===== src/rtl/paicore_handshake_engine_if.sv =====
// ---------------------------------------------------------------------------
// paicore_handshake_engine_if
//   Groups the stream-side and pad-side handshake signals of one PAICORE
//   channel.
//   master : the handshake engine. It drives s_tready, DAT_SEND, REQ_SEND,
//            ACK_RECV, m_tdata and m_tvalid.
//   slave  : the surroundings, meaning the stream producer and consumer and the
//            IOBUF pad layer. It drives s_tdata, s_tvalid, ACK_SEND, REQ_RECV,
//            DAT_RECV and m_tready.
// ---------------------------------------------------------------------------
interface paicore_handshake_engine_if;
  // TX stream (in) and TX pads (out)
  logic [31:0] s_tdata;
  logic        s_tvalid;
  logic        s_tready;
  logic [31:0] DAT_SEND;
  logic        REQ_SEND;
  logic        ACK_SEND;
  // RX pads (in) and RX stream (out)
  logic        REQ_RECV;
  logic [31:0] DAT_RECV;
  logic        ACK_RECV;
  logic [31:0] m_tdata;
  logic        m_tvalid;
  logic        m_tready;

  modport master (
    input  s_tdata, s_tvalid, ACK_SEND, REQ_RECV, DAT_RECV, m_tready,
    output s_tready, DAT_SEND, REQ_SEND, ACK_RECV, m_tdata, m_tvalid
  );

  modport slave (
    output s_tdata, s_tvalid, ACK_SEND, REQ_RECV, DAT_RECV, m_tready,
    input  s_tready, DAT_SEND, REQ_SEND, ACK_RECV, m_tdata, m_tvalid
  );
endinterface


===== src/rtl/paicore_handshake_engine.sv =====
// ---------------------------------------------------------------------------
// paicore_handshake_engine
//   Per-channel 4-phase req/ack engine that sits behind the PAICORE pad IOBUF.
//   TX (oen=1): a word from the s_* stream is driven onto DAT_SEND, REQ_SEND
//               is raised, and the engine waits for ACK_SEND to rise and fall.
//   RX (oen=0): on REQ_RECV the engine captures DAT_RECV onto m_*, raises
//               ACK_RECV, and waits for REQ_RECV to fall.
//   The direction (oen) only changes while both FSMs are idle. Each change is
//   followed by TURN_CYCLES idle cycles.
// Ports
//   clk, rst    : clock and synchronous active-high reset
//   dir_tx      : requested direction (1=transmit, 0=receive)
//   oen         : pad direction handed to the IOBUF layer
//   err_clr     : clears timeout_err (a timeout in the same cycle wins)
//   timeout_err : sticky flag, a TX handshake timed out
//   busy        : an FSM is active or the turnaround counter is running
//   bus         : stream and pad handshake signals (master side)
// ---------------------------------------------------------------------------
module paicore_handshake_engine #(
  parameter int SYNC_STAGES  = 2,
  parameter int SETUP_CYCLES = 2,
  parameter int TURN_CYCLES  = 4,
  parameter int TIMEOUT      = 65535
) (
  input  logic clk,
  input  logic rst,
  input  logic dir_tx,
  output logic oen,
  input  logic err_clr,
  output logic timeout_err,
  output logic busy,
  paicore_handshake_engine_if.master bus
);

  typedef enum logic [1:0] {T_IDLE = 2'd0, T_SETUP = 2'd1, T_REQ = 2'd2, T_REL = 2'd3} tx_state_e;
  typedef enum logic [0:0] {R_IDLE = 1'b0, R_ACK = 1'b1} rx_state_e;

  localparam logic [15:0] SETUP_LOAD = 16'(SETUP_CYCLES - 1);
  localparam logic [15:0] TURN_LOAD  = 16'(TURN_CYCLES);
  localparam logic [15:0] TO_LAST    = 16'((TIMEOUT > 0) ? (TIMEOUT - 1) : 0);
  localparam bit          TO_EN      = (TIMEOUT > 0);

  tx_state_e              tx_state_q;
  rx_state_e              rx_state_q;
  logic [SYNC_STAGES-1:0] ack_sync_q;
  logic [SYNC_STAGES-1:0] req_sync_q;
  logic [15:0]            cnt_q;
  logic [15:0]            turn_q;
  logic                   oen_q;
  logic [31:0]            dat_send_q;
  logic                   req_send_q;
  logic                   s_tready_q;
  logic                   ack_recv_q;
  logic [31:0]            m_tdata_q;
  logic                   m_tvalid_q;
  logic                   timeout_err_q;

  logic ack_s;
  logic req_s;
  logic turn_done_s;
  logic dir_change_s;
  logic tx_en_s;
  logic rx_en_s;
  logic to_hit_s;
  logic to_set_s;
  logic capture_s;

  // Only the last synchroniser stage reaches the FSMs.
  assign ack_s = ack_sync_q[SYNC_STAGES-1];
  assign req_s = req_sync_q[SYNC_STAGES-1];

  assign turn_done_s  = (turn_q == 16'd0);
  // A pending direction change takes priority over starting a new handshake.
  assign dir_change_s = (tx_state_q == T_IDLE) && (rx_state_q == R_IDLE) &&
                        turn_done_s && (dir_tx != oen_q);
  assign tx_en_s      = oen_q && turn_done_s && !dir_change_s;
  assign rx_en_s      = !oen_q && turn_done_s && !dir_change_s;
  assign to_hit_s     = TO_EN && (cnt_q == TO_LAST);
  assign to_set_s     = tx_en_s && to_hit_s &&
                        (((tx_state_q == T_REQ) && !ack_s) ||
                         ((tx_state_q == T_REL) && ack_s));
  // Capture only when the output register is empty or is being drained.
  assign capture_s    = rx_en_s && (rx_state_q == R_IDLE) && req_s &&
                        (!m_tvalid_q || bus.m_tready);

  assign oen          = oen_q;
  assign timeout_err  = timeout_err_q;
  assign bus.DAT_SEND = dat_send_q;
  assign bus.REQ_SEND = req_send_q;
  assign bus.s_tready = s_tready_q;
  assign bus.ACK_RECV = ack_recv_q;
  assign bus.m_tdata  = m_tdata_q;
  assign bus.m_tvalid = m_tvalid_q;
  // busy depends on state flops only, so it has no path from any input.
  assign busy = (tx_state_q != T_IDLE) || (rx_state_q != R_IDLE) || !turn_done_s;

  // Synchronisers, direction/turnaround control, and the TX and RX FSMs.
  always_ff @(posedge clk) begin
    if (rst) begin
      tx_state_q    <= T_IDLE;
      rx_state_q    <= R_IDLE;
      ack_sync_q    <= '0;
      req_sync_q    <= '0;
      cnt_q         <= 16'd0;
      turn_q        <= 16'd0;
      oen_q         <= 1'b0;
      dat_send_q    <= 32'd0;
      req_send_q    <= 1'b0;
      s_tready_q    <= 1'b0;
      ack_recv_q    <= 1'b0;
      m_tdata_q     <= 32'd0;
      m_tvalid_q    <= 1'b0;
      timeout_err_q <= 1'b0;
    end else begin
      ack_sync_q <= {ack_sync_q[SYNC_STAGES-2:0], bus.ACK_SEND};
      req_sync_q <= {req_sync_q[SYNC_STAGES-2:0], bus.REQ_RECV};
      s_tready_q <= 1'b0;

      if (dir_change_s) begin
        oen_q  <= dir_tx;
        turn_q <= TURN_LOAD;
      end else if (!turn_done_s) begin
        turn_q <= turn_q - 16'd1;
      end

      if (to_set_s) begin
        timeout_err_q <= 1'b1;
      end else if (err_clr) begin
        timeout_err_q <= 1'b0;
      end

      if (tx_en_s) begin
        case (tx_state_q)
          T_IDLE: begin
            if (bus.s_tvalid) begin
              s_tready_q <= 1'b1;
              dat_send_q <= bus.s_tdata;
              cnt_q      <= SETUP_LOAD;
              tx_state_q <= T_SETUP;
            end
          end
          T_SETUP: begin
            if (cnt_q == 16'd0) begin
              req_send_q <= 1'b1;
              tx_state_q <= T_REQ;
            end else begin
              cnt_q <= cnt_q - 16'd1;
            end
          end
          T_REQ: begin
            // On a timeout the request is dropped and the word is lost.
            if (ack_s || to_hit_s) begin
              req_send_q <= 1'b0;
              cnt_q      <= 16'd0;
              tx_state_q <= T_REL;
            end else begin
              cnt_q <= cnt_q + 16'd1;
            end
          end
          T_REL: begin
            if (!ack_s || to_hit_s) begin
              cnt_q      <= 16'd0;
              tx_state_q <= T_IDLE;
            end else begin
              cnt_q <= cnt_q + 16'd1;
            end
          end
          default: tx_state_q <= T_IDLE;
        endcase
      end

      // A capture in the same cycle as m_tready keeps m_tvalid high.
      if (capture_s) begin
        m_tdata_q  <= bus.DAT_RECV;
        m_tvalid_q <= 1'b1;
      end else if (bus.m_tready) begin
        m_tvalid_q <= 1'b0;
      end

      if (rx_en_s) begin
        case (rx_state_q)
          R_IDLE: begin
            if (capture_s) begin
              ack_recv_q <= 1'b1;
              rx_state_q <= R_ACK;
            end
          end
          R_ACK: begin
            if (!req_s) begin
              ack_recv_q <= 1'b0;
              rx_state_q <= R_IDLE;
            end
          end
          default: rx_state_q <= R_IDLE;
        endcase
      end
    end
  end

endmodule


===== src/flat_wrapper.sv =====
// flat-port wrapper written by rule: the top's interface ports become plain ports
module paicore_handshake_engine_flat 
#(
  parameter int SYNC_STAGES  = 2,
  parameter int SETUP_CYCLES = 2,
  parameter int TURN_CYCLES  = 4,
  parameter int TIMEOUT      = 65535
)
  (clk, rst, dir_tx, oen, err_clr, timeout_err, busy, bus_s_tdata, bus_s_tvalid, bus_ACK_SEND, bus_REQ_RECV, bus_DAT_RECV, bus_m_tready, bus_s_tready, bus_DAT_SEND, bus_REQ_SEND, bus_ACK_RECV, bus_m_tdata, bus_m_tvalid);
  paicore_handshake_engine_if bus_i ();
  input  logic clk;
  input  logic rst;
  input  logic dir_tx;
  output logic oen;
  input  logic err_clr;
  output logic timeout_err;
  output logic busy;
  input wire logic [$bits(bus_i.s_tdata)-1:0] bus_s_tdata;
  input wire logic [$bits(bus_i.s_tvalid)-1:0] bus_s_tvalid;
  input wire logic [$bits(bus_i.ACK_SEND)-1:0] bus_ACK_SEND;
  input wire logic [$bits(bus_i.REQ_RECV)-1:0] bus_REQ_RECV;
  input wire logic [$bits(bus_i.DAT_RECV)-1:0] bus_DAT_RECV;
  input wire logic [$bits(bus_i.m_tready)-1:0] bus_m_tready;
  output wire logic [$bits(bus_i.s_tready)-1:0] bus_s_tready;
  output wire logic [$bits(bus_i.DAT_SEND)-1:0] bus_DAT_SEND;
  output wire logic [$bits(bus_i.REQ_SEND)-1:0] bus_REQ_SEND;
  output wire logic [$bits(bus_i.ACK_RECV)-1:0] bus_ACK_RECV;
  output wire logic [$bits(bus_i.m_tdata)-1:0] bus_m_tdata;
  output wire logic [$bits(bus_i.m_tvalid)-1:0] bus_m_tvalid;
  assign bus_i.s_tdata = bus_s_tdata;
  assign bus_i.s_tvalid = bus_s_tvalid;
  assign bus_i.ACK_SEND = bus_ACK_SEND;
  assign bus_i.REQ_RECV = bus_REQ_RECV;
  assign bus_i.DAT_RECV = bus_DAT_RECV;
  assign bus_i.m_tready = bus_m_tready;
  assign bus_s_tready = bus_i.s_tready;
  assign bus_DAT_SEND = bus_i.DAT_SEND;
  assign bus_REQ_SEND = bus_i.REQ_SEND;
  assign bus_ACK_RECV = bus_i.ACK_RECV;
  assign bus_m_tdata = bus_i.m_tdata;
  assign bus_m_tvalid = bus_i.m_tvalid;
  paicore_handshake_engine #(.SYNC_STAGES(SYNC_STAGES), .SETUP_CYCLES(SETUP_CYCLES), .TURN_CYCLES(TURN_CYCLES), .TIMEOUT(TIMEOUT)) u_core (.clk(clk), .rst(rst), .dir_tx(dir_tx), .oen(oen), .err_clr(err_clr), .timeout_err(timeout_err), .busy(busy), .bus(bus_i));
endmodule

===== config.mk =====
export PLATFORM = asap7
export DESIGN_NAME = paicore_handshake_engine_flat
export DESIGN_NICKNAME = d
export VERILOG_FILES = /design/src/rtl/paicore_handshake_engine_if.sv /design/src/rtl/paicore_handshake_engine.sv /design/src/flat_wrapper.sv
export SDC_FILE = /design/constraint.sdc
export NUM_CORES = 1
export LEC_CHECK = 0
export BUFFER_PORTS_ARGS = -buffer_cell BUFx2_ASAP7_75t_R
export CORE_ASPECT_RATIO = 0.6
export CORE_MARGIN = 1
export CORE_UTILIZATION = 40
export CORNER = BC
export CTS_BUF_LIST = BUFx16f_ASAP7_75t_R
export CTS_CLUSTER_DIAMETER = 20
export DETAILED_ROUTE_END_ITERATION = 10
export PLACE_DENSITY = 0.65
export SETUP_SLACK_MARGIN = 50.0
export SYNTH_ARGS = -nofsm -noshare
export SYNTH_HDL_FRONTEND = slang
export SYNTH_SLANG_ARGS = --single-unit

===== constraint.sdc =====
# times in ps, capacitances in fF
create_clock -name clk -period 230 [get_ports clk]
set_input_delay 11.5 -clock clk [delete_from_list [all_inputs] [get_ports clk]]
set_output_delay 11.5 -clock clk [all_outputs]
set_load 0.5 [all_outputs]

# Word level (Yosys, flattened, before mapping)
# Index checks and enable logic that the tools add are counted.
dict set report word_totals {
  reg_bits 109
  input_bits 72
  out_inout_bits 71
  wordCells 99
}
dict set report classes {
  addsub 3
  eq_ne 13
  n_mux 26
  bitwise 3
  reduce_logical 39
}
# op count
set ops {}
lappend ops {{$mux 16} 4}
lappend ops {{$pmux 16 s4} 1}
lappend ops {{$logic_not 16->1} 2}
lappend ops {{$sub 16x1->16 const B} 2}
lappend ops {{$add 16x1->16 const B} 1}
lappend ops {{$eq 16x16->1 const B} 1}
lappend ops {{$logic_and 1x1->1} 14}
lappend ops {{$ne 2x2->1 const B} 6}
lappend ops {{$mux 1} 11}
lappend ops {{$reduce_and 3->1} 3}
lappend ops {{$mux 2} 4}
lappend ops {{$pmux 2 s4} 1}
lappend ops {{$reduce_bool 2->1} 4}
lappend ops {{$logic_or 1x1->1} 6}
lappend ops {{$mux 3} 2}
lappend ops {{$pmux 1 s2} 3}
lappend ops {{$logic_not 1->1} 5}
lappend ops {{$reduce_and 5->1} 1}
lappend ops {{$eq 2x2->1 const B} 2}
lappend ops {{$ne 2x1->1 const B} 2}
lappend ops {{$reduce_and 4->1} 1}
lappend ops {{$not 1->1} 3}
lappend ops {{$reduce_or 3->1} 1}
lappend ops {{$eq 2x1->1 const B} 1}
lappend ops {{3 further kinds} 3}

# Logic depth before layout (Yosys ltp)
# Gate-level depths: netlist of the first run.
dict set report depth {
  depth_word 11
  ltp_mapped 8
  mapped_depth_nobuf 5
}

# Worst setup path after synthesis of the first run
# No wires, ideal clock.
dict set report synth_path {
  path_type {register to register}
  startpoint {register u_core.turn_q[4]}
  endpoint {register u_core.dat_send_q[10] (netlist: u_core.bus.DAT_SEND[10])}
  setup_ps 10.1
  arrival_time_ps 222.8
  required_ps 219.9
  slack_ps -2.9
  stages_incl_launch_ff 8
  path_buffers 2
  synth_period_minus_slack_ps 232.9
  cell_sequence {DFFHQNx1 AND4x1 AND4x1 BUFx6f NAND2x2 OR5x1 BUFx6f OA211x2}
}
dict set report synth_via {
  elab_chain_cells 6
  elab_cells_between_ends 7
  classes_between {reduce/logical: 7}
}
# element line_no
set synth_lines {}
lappend synth_lines {{from (decl)} paicore_handshake_engine.sv:48} ;# logic [15:0] turn_q;
lappend synth_lines {{from (signal assigned)} paicore_handshake_engine.sv:123} ;# turn_q <= turn_q - 16'd1;
lappend synth_lines {{$logic_not 16->1 (*)} paicore_handshake_engine.sv:72} ;# assign turn_done_s = (turn_q == 16'd0);
lappend synth_lines {{$logic_and 1x1->1} paicore_handshake_engine.sv:74} ;# assign dir_change_s = (tx_state_q == T_IDLE) && (rx_state_q == R_IDLE) &&
lappend synth_lines {{$logic_and 1x1->1} paicore_handshake_engine.sv:75} ;# turn_done_s && (dir_tx != oen_q);
lappend synth_lines {{$logic_not 1->1} paicore_handshake_engine.sv:76} ;# assign tx_en_s = oen_q && turn_done_s && !dir_change_s;
lappend synth_lines {{$logic_and 1x1->1 (*)} paicore_handshake_engine.sv:76}
lappend synth_lines {{$reduce_and 3->1 (no source line) (*)} n/a}
lappend synth_lines {{to (signal assigned)} paicore_handshake_engine.sv:137} ;# dat_send_q <= bus.s_tdata;
lappend synth_lines {{to (decl)} paicore_handshake_engine.sv:50} ;# logic [31:0] dat_send_q;
# Every way passes the cells marked *; elsewhere a longest branch is shown, timed or not.
# A chain may end at the register's enable or synchronous reset.

# Worst setup path in the final report of the first run
dict set report layout_path {
  startpoint {register u_core.turn_q[2]}
  endpoint {register u_core.dat_send_q[17] (netlist: u_core.bus.DAT_SEND[17])}
}
# Same word-level chain as after synthesis.

==> results of run 1 <==
==> layout by cell type (no fill, tap or decap), types with 16 or more instances in the layout <==
cell type	Yosys	layout
BUFx6f	8	22
NOR2x1	28	26
BUFx3	4	84
AND2x2	27	25
OA211x2	83	83
BUFx2	33	216
OA21x2	20	20
INVx1	96	94
OR2x2	71	70
DFFHQNx1	109	105
OR3x1	16	16
==> kinds of logic after synthesis <==
group	after synthesis
xor gates and xnor gates	17
DFF	109
AOI/OAI and AO/OA	150
buffers and inverters	146
and+or+nand+nor	225
==> final cells by class <==
type                       instances  area (um^2)
fill                             950         87.4
multi-input combinational        393         43.9
sequential                       109         31.8
timing repair buffer             323         26.6
inverter                          96         4.24
clock buffer                      11         3.53
tap                               80         2.33
clock inverter                     3        0.190
==> worst min-delay path by stage <==
| stage | slack (ps) | to | from |
|---|---|---|---|
| floorplan | 14 | u_core.ack_sync_q[0]$_SDFF_PP0_ | bus_ACK_SEND |
| global placement | 26 | u_core.req_sync_q[0]$_SDFF_PP0_ | bus_REQ_RECV |
| detailed placement | 26 | u_core.req_sync_q[0]$_SDFF_PP0_ | bus_REQ_RECV |
| CTS | 0.1 | u_core.bus.m_tvalid$_SDFFE_PP0P_ | bus_m_tready |
| global route | 0.8 | u_core.bus.DAT_SEND[29]$_SDFFE_PP0P_ | bus_s_tdata[29] |
| finish | 3 | u_core.bus.m_tdata[26]$_SDFFE_PP0P_ | bus_DAT_RECV[26] |
==> synthesized netlist by cell type, types with 2 or more instances <==
cell      count  area (um^2)
XNOR2x2      13         2.08
AOI211x1      4        0.700
OR2x2        71         6.21
NAND2x1      12         1.05
NOR2x1       28         2.45
AOI221x1      4        0.816
AO32x1        8        0.933
BUFx2        33         2.41
AND5x2        2        0.583
OAI22x1       3        0.437
BUFx4f        5        0.583
NOR3x1        2        0.321
AND4x2        2        0.233
OR3x1        16         1.40
DFFHQNx1    109         31.8
AO221x2       2        0.321
OAI21x1       5        0.583
INVx1        96         4.20
OR5x1         5        0.583
OA211x2      83         9.68
XOR2x2        4        0.642
OA21x2       20         2.04
AND4x1       18         1.84
AO221x1       3        0.437
AND2x2       27         2.36
AND5x1        6        0.700
AND3x1       18         1.57
BUFx3         4        0.350
BUFx6f        8         1.17
AO21x1        7        0.612
AOI21x1       6        0.700
OA31x2        2        0.437
OR4x1        14         1.43
==> flip-flops by register name (all words and copies together) (netlist names), 2 cells and up <==
name / count
u_core.turn_q: 16
u_core.tx_state_q: 2
u_core.ack_sync_q: 2
u_core.bus.DAT_SEND: 32
u_core.cnt_q: 16
u_core.bus.m_tdata: 32
u_core.req_sync_q: 2
==> power by group through the flow <==
stage	registers, mW	logic [mW]	clock network (mW)
global placement	0.952	1.08	0
CTS	0.929	1.25	0.725
floorplan	0.954	0.879	0
finish	0.929	1.36	0.715
global route	0.932	1.41	0.743
detailed placement	0.952	1.09	0
==> stage by stage <==
stage / cells / area, um^2
4_1_cts: 993 / 110
3_5_place_dp: 872 / 96.9
3_3_place_gp: 872 / 96.9
5_1_grt: 1015 / 113
6_report: 1015 / 113
2_1_floorplan: 647 / 84.2
==> worst reg2reg max path, stage delays in order (launching register included) <==
cell      delay (ps)
DFFHQNx1          39
AND4x2            31
AND4x1            28
BUFx6f            17
NAND2x2            9
OR5x1             30
BUFx6f            17
OA211x2           48
==> layer usage <==
| metal | share of wire [%] | routed length (um) |
|---|---|---|
| M2 | 42 | 900 |
| M3 | 41 | 889 |
| M4 | 14 | 298 |
| M5 | 2.7 | 59 |
| M6 | 0 | 0 |
| M7 | 0 | 0 |
==> repair_timing <==
action                                  4_1_cts  5_1_grt
gates resized for setup                      33       16
hold endpoints to repair                     69        0
endpoints found under the setup margin      101      103
pin swaps                                    32       27
hold buffers                                 75        0
gates cloned                                  8        1
setup buffers                                24       21
==> impl_metrics.csv, run 1 <==
group,metric,value,unit
global_routing,busiest_layer,"M2",
logic_synthesis,ys_warn_count,1,
logic_synthesis,synthArstFlopShare,0,%
sta,rsz0062_at_grt,"yes",
detailed_routing,drt-initial-drc-count,173,
power_and_ir_drop,power.density,26700,nW/um^2
critical_path,crit_end,"u_core.bus.DAT_SEND[17]$_SDFFE_PP0P_",
sta,tns,0,ps
logic_synthesis,synth-seq-cells,109,
die,ioPinCount,143,
power_and_ir_drop,ir_drop,8.60,mV
critical_path,startpoint,"u_core.turn_q[2]$_SDFFE_PP0P_",
critical_path,cpPeakStageDelay,39,ps
critical_path,cp_max_fo,32,
critical_path,ff2ff_path_depth,7,
place,gp_congestion,0.611,
cts,clock-root-buffer,"BUFx16f",
critical_path,cpMostUsedCell,"BUFx6f",
detailed_routing,vias,7365,
sta,holdWs,2.76,ps
logic_synthesis,synth-simple-area-share,25.9,%
final_layout,drive_above_1_share,63.1,%
power_and_ir_drop,pwr-share-seq,30.9,%
cts,cts.sinks,109,
final_layout,antenna_cells,0,
cts,clk_pin_slew,12,ps
logic_synthesis,synth_cell_type_count,40,
power_and_ir_drop,combPwrFrac,45.3,%
critical_path,critPathBufInv,2,
sta,fin_ws,5.88,ps
logic_synthesis,synth_comb_area_leader,"simple AND/OR/NAND/NOR gates",
global_routing,gr-usage-all-layers,9.43,%
logic_synthesis,synth_area_per_cell,0.128,um^2
logic_synthesis,syn_nets,719,
sta,min_period,224,ps
logic_synthesis,syn-cell-area,82.9,um^2
global_routing,grtUsagem2,25.3,%
sta,setup_viol,0,
detailed_routing,wl_per_cell,2.12,um
sta,max_slew_margin,65.5,%
critical_path,cp_slowest_cell,"DFFHQNx1",
critical_path,timing.rr.start,"u_core.turn_q[2]$_SDFFE_PP0P_",
cts,cts_max_level,3,
critical_path,path_delay_family,"simple AND/OR/NAND/NOR gates",
logic_synthesis,synth-adder-area-share,0,%
cts,numCtsBuffers,9,
power_and_ir_drop,p_switching,0.900,mW
cts,clk_path_buf_depth,2,
logic_synthesis,ys_seq_area_share,38.4,%
logic_synthesis,synthFlopType,"DFFHQNx1",
critical_path,cp-end-kind,"register",
die,core,200,um^2
cts,clk_latency,42,ps
power_and_ir_drop,p_int,2.11,mW
sta,max_freq,4460,MHz
power_and_ir_drop,p_clk_share,23.8,%
global_routing,grt_pass1_vias,6595,
die,die_w,20.6,um
die,die_height,13.1,um
detailed_routing,postRouteAntennaNets,0,
place,portBuffers,142,
hold_path,hold_path_depth,3,
sta,slew_violations,0,
sta,tightest_slew,111,ps
logic_synthesis,synth_cells,647,
power_and_ir_drop,finalPower,3.01,mW
final_layout,areaGrowthSynthToFinish,35.9,%
detailed_routing,drt_first_pass_iters,6,
critical_path,path_depth,7,
critical_path,r2r-end,"u_core.bus.DAT_SEND[17]$_SDFFE_PP0P_",
die,initial_utilization,41.4,%
sta,period_share,97.4,%
sta,hold_viol,0,
logic_synthesis,synth_xor_area_share,3.29,%
place,dp_hpwl,1.47,mm
place,dp_worst_setup_slack,4.45,ps
global_routing,grtUsagem4,2.95,%
power_and_ir_drop,power_leakage,86.7,nW
final_layout,fin_util,56.3,%
critical_path,startpoint_type,"register",
logic_synthesis,synth_compound_area_share,22.0,%
final_layout,layout.nets,1004,
die,die_area,271,um^2
status,status,"finished, final reports clean",
die,rows,40,
power_and_ir_drop,p_sw_share,29.9,%
detailed_routing,wirelength,2.15,mm
detailed_routing,drc_errors,0,
critical_path,path_cells,"AND4x2, AND4x1, BUFx6f, NAND2x2, OR5x1, BUFx6f, OA211x2",
run,maxCapViolCount,0,
cts,cts_tree,"built",
critical_path,r2r_setup_slack,6,ps
hold_path,hold_path.class,"primary input to register",
detailed_routing,viasPerCell,7.26,
global_routing,grt-ovfl-total,0,
critical_path,crit_type,"register to register",
global_routing,grt_pass1_wl,3.33,mm
global_routing,grt_max_degree,53,
global_routing,grt_use_m3,15.7,%
sta,clock_skew,5.20,ps
critical_path,cp_data_required_time,266,ps
critical_path,cp_data_arrival_time,260,ps
Power figures use the tool's default switching activity.
==> run 2: changes to the inputs <==
==> constraint.sdc (replaced) <==
# times in ps, capacitances in fF
create_clock -name clk -period 204 [get_ports clk]
set_input_delay 10.2 -clock clk [delete_from_list [all_inputs] [get_ports clk]]
set_output_delay 10.2 -clock clk [all_outputs]
set_load 0.5 [all_outputs]
==> run 2 against run 1 <==
The run now ends with negative setup slack unresolved. Die area did not move. Clock power up 14%. Via count up 0.84%. Final cell count up 3.4%. Routed wire length rose by 4.5%. First-iteration DRC count decreased by 7.5%. Highest routed layer unchanged. Largest power group unchanged. Critical path type unchanged. Global-route usage up 0.45 points. Register-to-register slack worse by 21 ps.
==> impl_metrics.csv, run 2 (synthesized netlist as in run 1, its figures left out) <==
group,metric,value,unit
status,status,"finished with violations",
status,violations,"negative setup slack",
detailed_routing,m3WireLength,941,um
detailed_routing,drt-initial-drc-count,160,
sta,setup_viol,80,
global_routing,gr-usage-all-layers,9.88,%
final_layout,layout_commonest_cell,"BUFx2",
final_layout,antenna_cells,0,
sta,tns,-762,ps
final_layout,fin_util,58.7,%
power_and_ir_drop,finalPower,3.55,mW
cts,cts.sinks,109,
die,die_w,20.6,um
critical_path,startpoint_type,"register",
place,portBuffers,142,
sta,clock_skew,3.96,ps
global_routing,grt_pass1_vias,6833,
sta,period_share,107,%
detailed_routing,wl_per_cell,2.14,um
sta,fin_ws,-15.2,ps
die,rows,40,
die,die_area,271,um^2
run,maxCapViolCount,0,
final_layout,fill_cells,960,
die,core,200,um^2
detailed_routing,drt_first_pass_iters,4,
detailed_routing,highest_layer,"M5",
detailed_routing,postRouteAntennaNets,0,
sta,tightest_slew,91.6,ps
final_layout,multi_input_area,44.3,um^2
sta,slew_violations,0,
final_layout,areaGrowthSynthToFinish,41.6,%
cts,numCtsBuffers,9,
cts,cts_max_level,3,
cts,clk_path_buf_depth,2,
detailed_routing,drc_errors,0,
cts,clk_pin_slew,14,ps
detailed_routing,wirelength,2.24,mm
hold_path,hold_path.class,"primary input to register",
critical_path,crit_type,"register to register",
sta,min_period,219,ps
detailed_routing,vias,7427,
critical_path,cp_max_fo,8,
critical_path,cp_data_required_time,234,ps
critical_path,cp_data_arrival_time,249,ps
cts,cts_tree,"built",
final_layout,regArea,31.8,um^2
die,ioPinCount,143,
place,gp_congestion,0.594,
hold_path,hold_path_depth,3,
power_and_ir_drop,power_leakage,92.2,nW
power_and_ir_drop,ir_drop,11.0,mV
final_layout,layout.nets,1037,
detailed_routing,wl_m4,308,um
cts,clock-root-buffer,"BUFx16f",
global_routing,grt_max_degree,54,
power_and_ir_drop,power.density,30200,nW/um^2
place,dp_hpwl,1.56,mm
final_layout,drive_above_1_share,64.5,%
detailed_routing,wl_m2,938,um
global_routing,grt_pass1_wl,3.48,mm
detailed_routing,viasPerCell,7.07,
sta,rsz0062_at_grt,"yes",
critical_path,cp-end-kind,"register",
sta,hold_viol,0,
critical_path,ff2ff_path_depth,7,
die,die_height,13.1,um
sta,max_freq,4560,MHz
sta,max_slew_margin,71.4,%
cts,clk_latency,40,ps
final_layout,final_cell_mix,"BUFx2 (219), DFFHQNx1 (109), BUFx3 (100), INVx1 (93), OA211x2 (83)",
global_routing,grt-ovfl-total,0,
die,initial_utilization,41.4,%
==> run 2: worst paths after layout <==
check	slack [ps]	startpoint	to
hold reg to reg	34	u_core.req_sync_q[0]$_SDFF_PP0_	u_core.req_sync_q[1]$_SDFF_PP0_
setup reg to reg	-15	u_core.turn_q[13]$_SDFFE_PP0N_	u_core.bus.m_tdata[17]$_SDFFE_PP0P_
hold / removal	0.4	bus_DAT_RECV[27]	u_core.bus.m_tdata[27]$_SDFFE_PP0P_
setup / recovery	-15	u_core.turn_q[13]$_SDFFE_PP0N_	u_core.bus.m_tdata[17]$_SDFFE_PP0P_
==> run 2: power by group <==
| part | switching [mW] | leakage [nW] | internal (mW) |
|---|---|---|---|
| sequential | 0.0456 | 17.9 | 0.999 |
| clock | 0.350 | 3.73 | 0.467 |
| combinational | 0.696 | 70.6 | 0.991 |
==> run 2: worst max-delay path, stage by stage (launching register included) <==
cell	delay, ps
DFFHQNx1	40
AND4x2	29
AND4x1	26
BUFx6f	17
AND5x2	37
BUFx6f	20
OR2x2	15
OA211x2	19
==> run 2: timing repair <==
item,4_1_cts,5_1_grt
endpoints found under the setup margin,106,106
hold buffers,77,1
pin swaps,32,66
setup buffers,24,8
endpoints found under the hold margin,71,1
resized for setup,60,14
cloned,7,3
==> run 2: metal layers <==
metal	vias up	global-route usage [%]
M7	-	0
M6	0	0
M5	0	2.17
M4	71	3.54
M3	603	16.9
M2	3894	25.9
M1	2859	-
==> run 2: cell type report <==
type,count,area share [%]
clock inverter,6,1.04
timing repair buffer,357,25.7
sequential,109,27.1
clock buffer,10,2.73
tap,80,1.99
inverter,96,3.64
multi-input combinational,392,37.8
==> run 2: per-stage QoR <==
stage	area (um^2)	cells	setup slack [ps]	hold WS, ps
after CTS	116	1038	-10.0	0.0347
after global routing	117	1050	-19.3	0.403
after detailed placement	101	914	-17.2	24.1
final	117	1050	-15.2	0.440
after global placement	101	914	-14.6	24.1
after floorplan	84.2	647	-20.8	12.4
==> run 3: changes to the inputs <==
--- a/config.mk
+++ b/config.mk
@@ -5,6 +5,7 @@
 export SDC_FILE = /design/constraint.sdc
 export NUM_CORES = 1
 export LEC_CHECK = 0
+export ABC_AREA = 1
 export BUFFER_PORTS_ARGS = -buffer_cell BUFx2_ASAP7_75t_R
 export CORE_ASPECT_RATIO = 0.6
 export CORE_MARGIN = 1
@@ -14,7 +15,7 @@
 export CTS_CLUSTER_DIAMETER = 20
 export DETAILED_ROUTE_END_ITERATION = 10
 export PLACE_DENSITY = 0.65
-export SETUP_SLACK_MARGIN = 50.0
+export SETUP_SLACK_MARGIN = 20.0
 export SYNTH_ARGS = -nofsm -noshare
 export SYNTH_HDL_FRONTEND = slang
 export SYNTH_SLANG_ARGS = --single-unit
==> run 3 against run 2 <==
Area after synthesis increased by 2.3%. The run still ends with negative setup slack unresolved. Critical endpoint is now u_core.bus.DAT_SEND[31]$_SDFFE_PP0P_. Flip-flop and latch count unchanged. Clock power is essentially flat. Maximum frequency rose by 3.9%. Largest cell class unchanged.
==> impl_metrics.csv, run 3 <==
group,metric,value,unit
status,status,"finished with violations",
status,violations,"negative setup slack",
cts,cts_max_level,3,
power_and_ir_drop,pwr-share-seq,30.8,%
cts,cts_tree,"built",
critical_path,cp_max_fo,7,
die,die_height,13.3,um
detailed_routing,postRouteAntennaNets,0,
critical_path,crit_type,"register to register",
final_layout,layout_commonest_cell,"BUFx2",
place,gp_congestion,0.556,
final_layout,layout.nets,1166,
critical_path,cp-end-kind,"register",
sta,rsz0062_at_grt,"yes",
sta,tns,-51.7,ps
detailed_routing,drt-initial-drc-count,108,
hold_path,hold_path.class,"primary input to register",
sta,max_freq,4740,MHz
global_routing,grt-ovfl-total,0,
logic_synthesis,synthArstFlopShare,0,%
power_and_ir_drop,power_leakage,98.5,nW
die,initial_utilization,40.9,%
run,maxCapViolCount,0,
cts,cts.sinks,109,
die,ioPinCount,143,
detailed_routing,m3WireLength,853,um
logic_synthesis,ys_warn_count,1,
cts,clk_pin_slew,14,ps
logic_synthesis,yosys.area.top_type,"DFFHQNx1",
cts,numCtsBuffers,9,
power_and_ir_drop,p_switching,1.10,mW
final_layout,final_cell_mix,"BUFx2 (278), INVx1 (133), DFFHQNx1 (105), BUFx3 (95), OA21x2 (85)",
final_layout,fin_area,128,um^2
detailed_routing,highest_layer,"M5",
place,dp_hpwl,1.38,mm
die,die_w,20.8,um
power_and_ir_drop,ir_drop,12.6,mV
detailed_routing,wl_m2,882,um
power_and_ir_drop,p_int,2.23,mW
logic_synthesis,synth_commonest_cells,"INVx1 (143), DFFHQNx1 (109), OA21x2 (85)",
place,dp_cells,980,
detailed_routing,wl_per_cell,1.74,um
critical_path,cp_data_arrival_time,241,ps
cts,clk_path_buf_depth,2,
logic_synthesis,synth-seq-cells,109,
final_layout,antenna_cells,0,
power_and_ir_drop,p_sw_share,33.0,%
sta,tightest_slew,101,ps
die,rows,41,
sta,slew_violations,0,
detailed_routing,drt_first_pass_iters,4,
power_and_ir_drop,p_clk_share,24.6,%
detailed_routing,viasPerCell,6.03,
critical_path,cp_data_required_time,234,ps
sta,period_share,103,%
global_routing,gr-usage-all-layers,9.17,%
final_layout,stdcell_count,1181,
logic_synthesis,ys_seq_area_share,37.5,%
detailed_routing,drc_errors,0,
sta,clock_skew,5.18,ps
logic_synthesis,syn-cell-area,84.7,um^2
logic_synthesis,synth_area_per_cell,0.122,um^2
logic_synthesis,yosysMostFrequentCell,"INVx1",
sta,setup_viol,18,
logic_synthesis,synth_cell_type_count,31,
critical_path,startpoint_type,"register",
cts,clock-root-buffer,"BUFx16f",
die,die_area,276,um^2
detailed_routing,vias,7119,
sta,max_slew_margin,68.6,%
sta,hold_viol,0,
logic_synthesis,synth.area.top_cells,"DFFHQNx1 (38%), OA21x2 (10%), OAI21x1 (8.4%)",
detailed_routing,wl_m4,236,um
place,portBuffers,142,
critical_path,r2r_setup_slack,-7,ps
power_and_ir_drop,combPwrFrac,44.6,%
final_layout,areaGrowthSynthToFinish,50.6,%
logic_synthesis,synthFlopType,"DFFHQNx1",
detailed_routing,wirelength,2.05,mm
logic_synthesis,synth_cells,695,
cts,clk_latency,41,ps
die,core,207,um^2
place,place_area,104,um^2
sta,fin_ws,-7.10,ps
power_and_ir_drop,power.density,26100,nW/um^2
final_layout,drive_above_1_share,55.9,%
power_and_ir_drop,finalPower,3.33,mW
sta,min_period,211,ps
place,dp_worst_setup_slack,-14.4,ps
global_routing,grt_max_degree,41,
global_routing,grt_pass1_wl,3.29,mm
global_routing,grt_pass1_vias,6730,
logic_synthesis,syn_nets,767,
logic_synthesis,synth_top_area_share,37.5,%
run 3: cell count changes after synthesis, moves of 40 or more:
cell     previous run  this run
OA211x2            83         2
OAI21x1             5        61
NAND2x1            12        52
INVx1              96       143
OR2x2              71         0
AOI21x1             6        60
OA21x2             20        85
run 3: routing by layer:
| metal | track usage (%) | vias up |
|---|---|---|
| M7 | 0 | - |
| M6 | 0 | 0 |
| M5 | 2.66 | 0 |
| M4 | 4.28 | 97 |
| M3 | 15.8 | 371 |
| M2 | 22.5 | 3682 |
| M1 | - | 2969 |
run 3: area by class of cell:
| type | instances | area, um^2 |
|---|---|---|
| fillers | 1002 | 79.8 |
| clock inverters | 7 | 1.68 |
| well taps | 82 | 2.39 |
| repair inverters | 2 | 0.146 |
| multi-input cells | 409 | 45.5 |
| flip-flops and latches | 109 | 31.8 |
| repair buffers | 418 | 36.5 |
| clock buffers | 9 | 2.89 |
| inverters | 145 | 6.71 |
run 3: final timing paths:
kind,end,cells after the start,from
setup / recovery,u_core.bus.DAT_SEND[31]$_SDFFE_PP0P_,10,u_core.turn_q[0]$_SDFFE_PP0N_
hold / removal,u_core.cnt_q[8]$_SDFFE_PP0P_,3,rst
setup reg to reg,u_core.bus.DAT_SEND[31]$_SDFFE_PP0P_,10,u_core.turn_q[0]$_SDFFE_PP0N_
hold reg to reg,u_core.req_sync_q[1]$_SDFF_PP0_,1,u_core.req_sync_q[0]$_SDFF_PP0_
run 3: through the flow:
stage	utilization, %	hold WS [ps]
floorplan	-	11.7
global placement	50.3	24.3
detailed placement	50.3	24.1
CTS	60.2	0.650
global route	61.5	2.24
finish	61.5	0.451
run 3: cell families (layout without fill, tap and decap cells):
| family | Yosys count | count (layout) | share of synthesized area, % |
|---|---|---|---|
| AOI/OAI and AO/OA | 226 | 226 | 29.3 |
| DFF | 109 | 109 | 37.5 |
| buffers and inverters | 177 | 581 | 10.8 |
| and+or+nand+nor | 171 | 171 | 20.1 |
| xor gates and xnor gates | 12 | 12 | 2.27 |
run 3: repair_timing:
item / 4_1_cts / 5_1_grt
endpoints found under the hold margin: 74 / 0
setup buffers: 25 / 12
gates cloned: 9 / 2
pin swaps: 60 / 32
resized for setup: 80 / 25
hold buffers: 137 / 0
endpoints found under the setup margin: 104 / 104
run 3: power by group through the flow:
stage          combinational (mW)  clock [mW]  sequential (mW)
6_report                     1.49       0.820             1.03
5_1_grt                      1.54       0.853             1.03
4_1_cts                      1.38       0.831             1.03
3_5_place_dp                 1.15           0             1.06
3_3_place_gp                 1.15           0             1.06
2_1_floorplan               0.809           0             1.07
run 3: critical path, cell delays in order (launching register included):
cell and delay (ps):
DFFHQNx1 46, NAND2x2 11, NOR2x2 11, NAND2x2 9, AOI211x1 18, AND4x2 36, BUFx6f 18, BUFx6f 13
BUFx16f 16, OAI21x1 8, AOI21x1 12
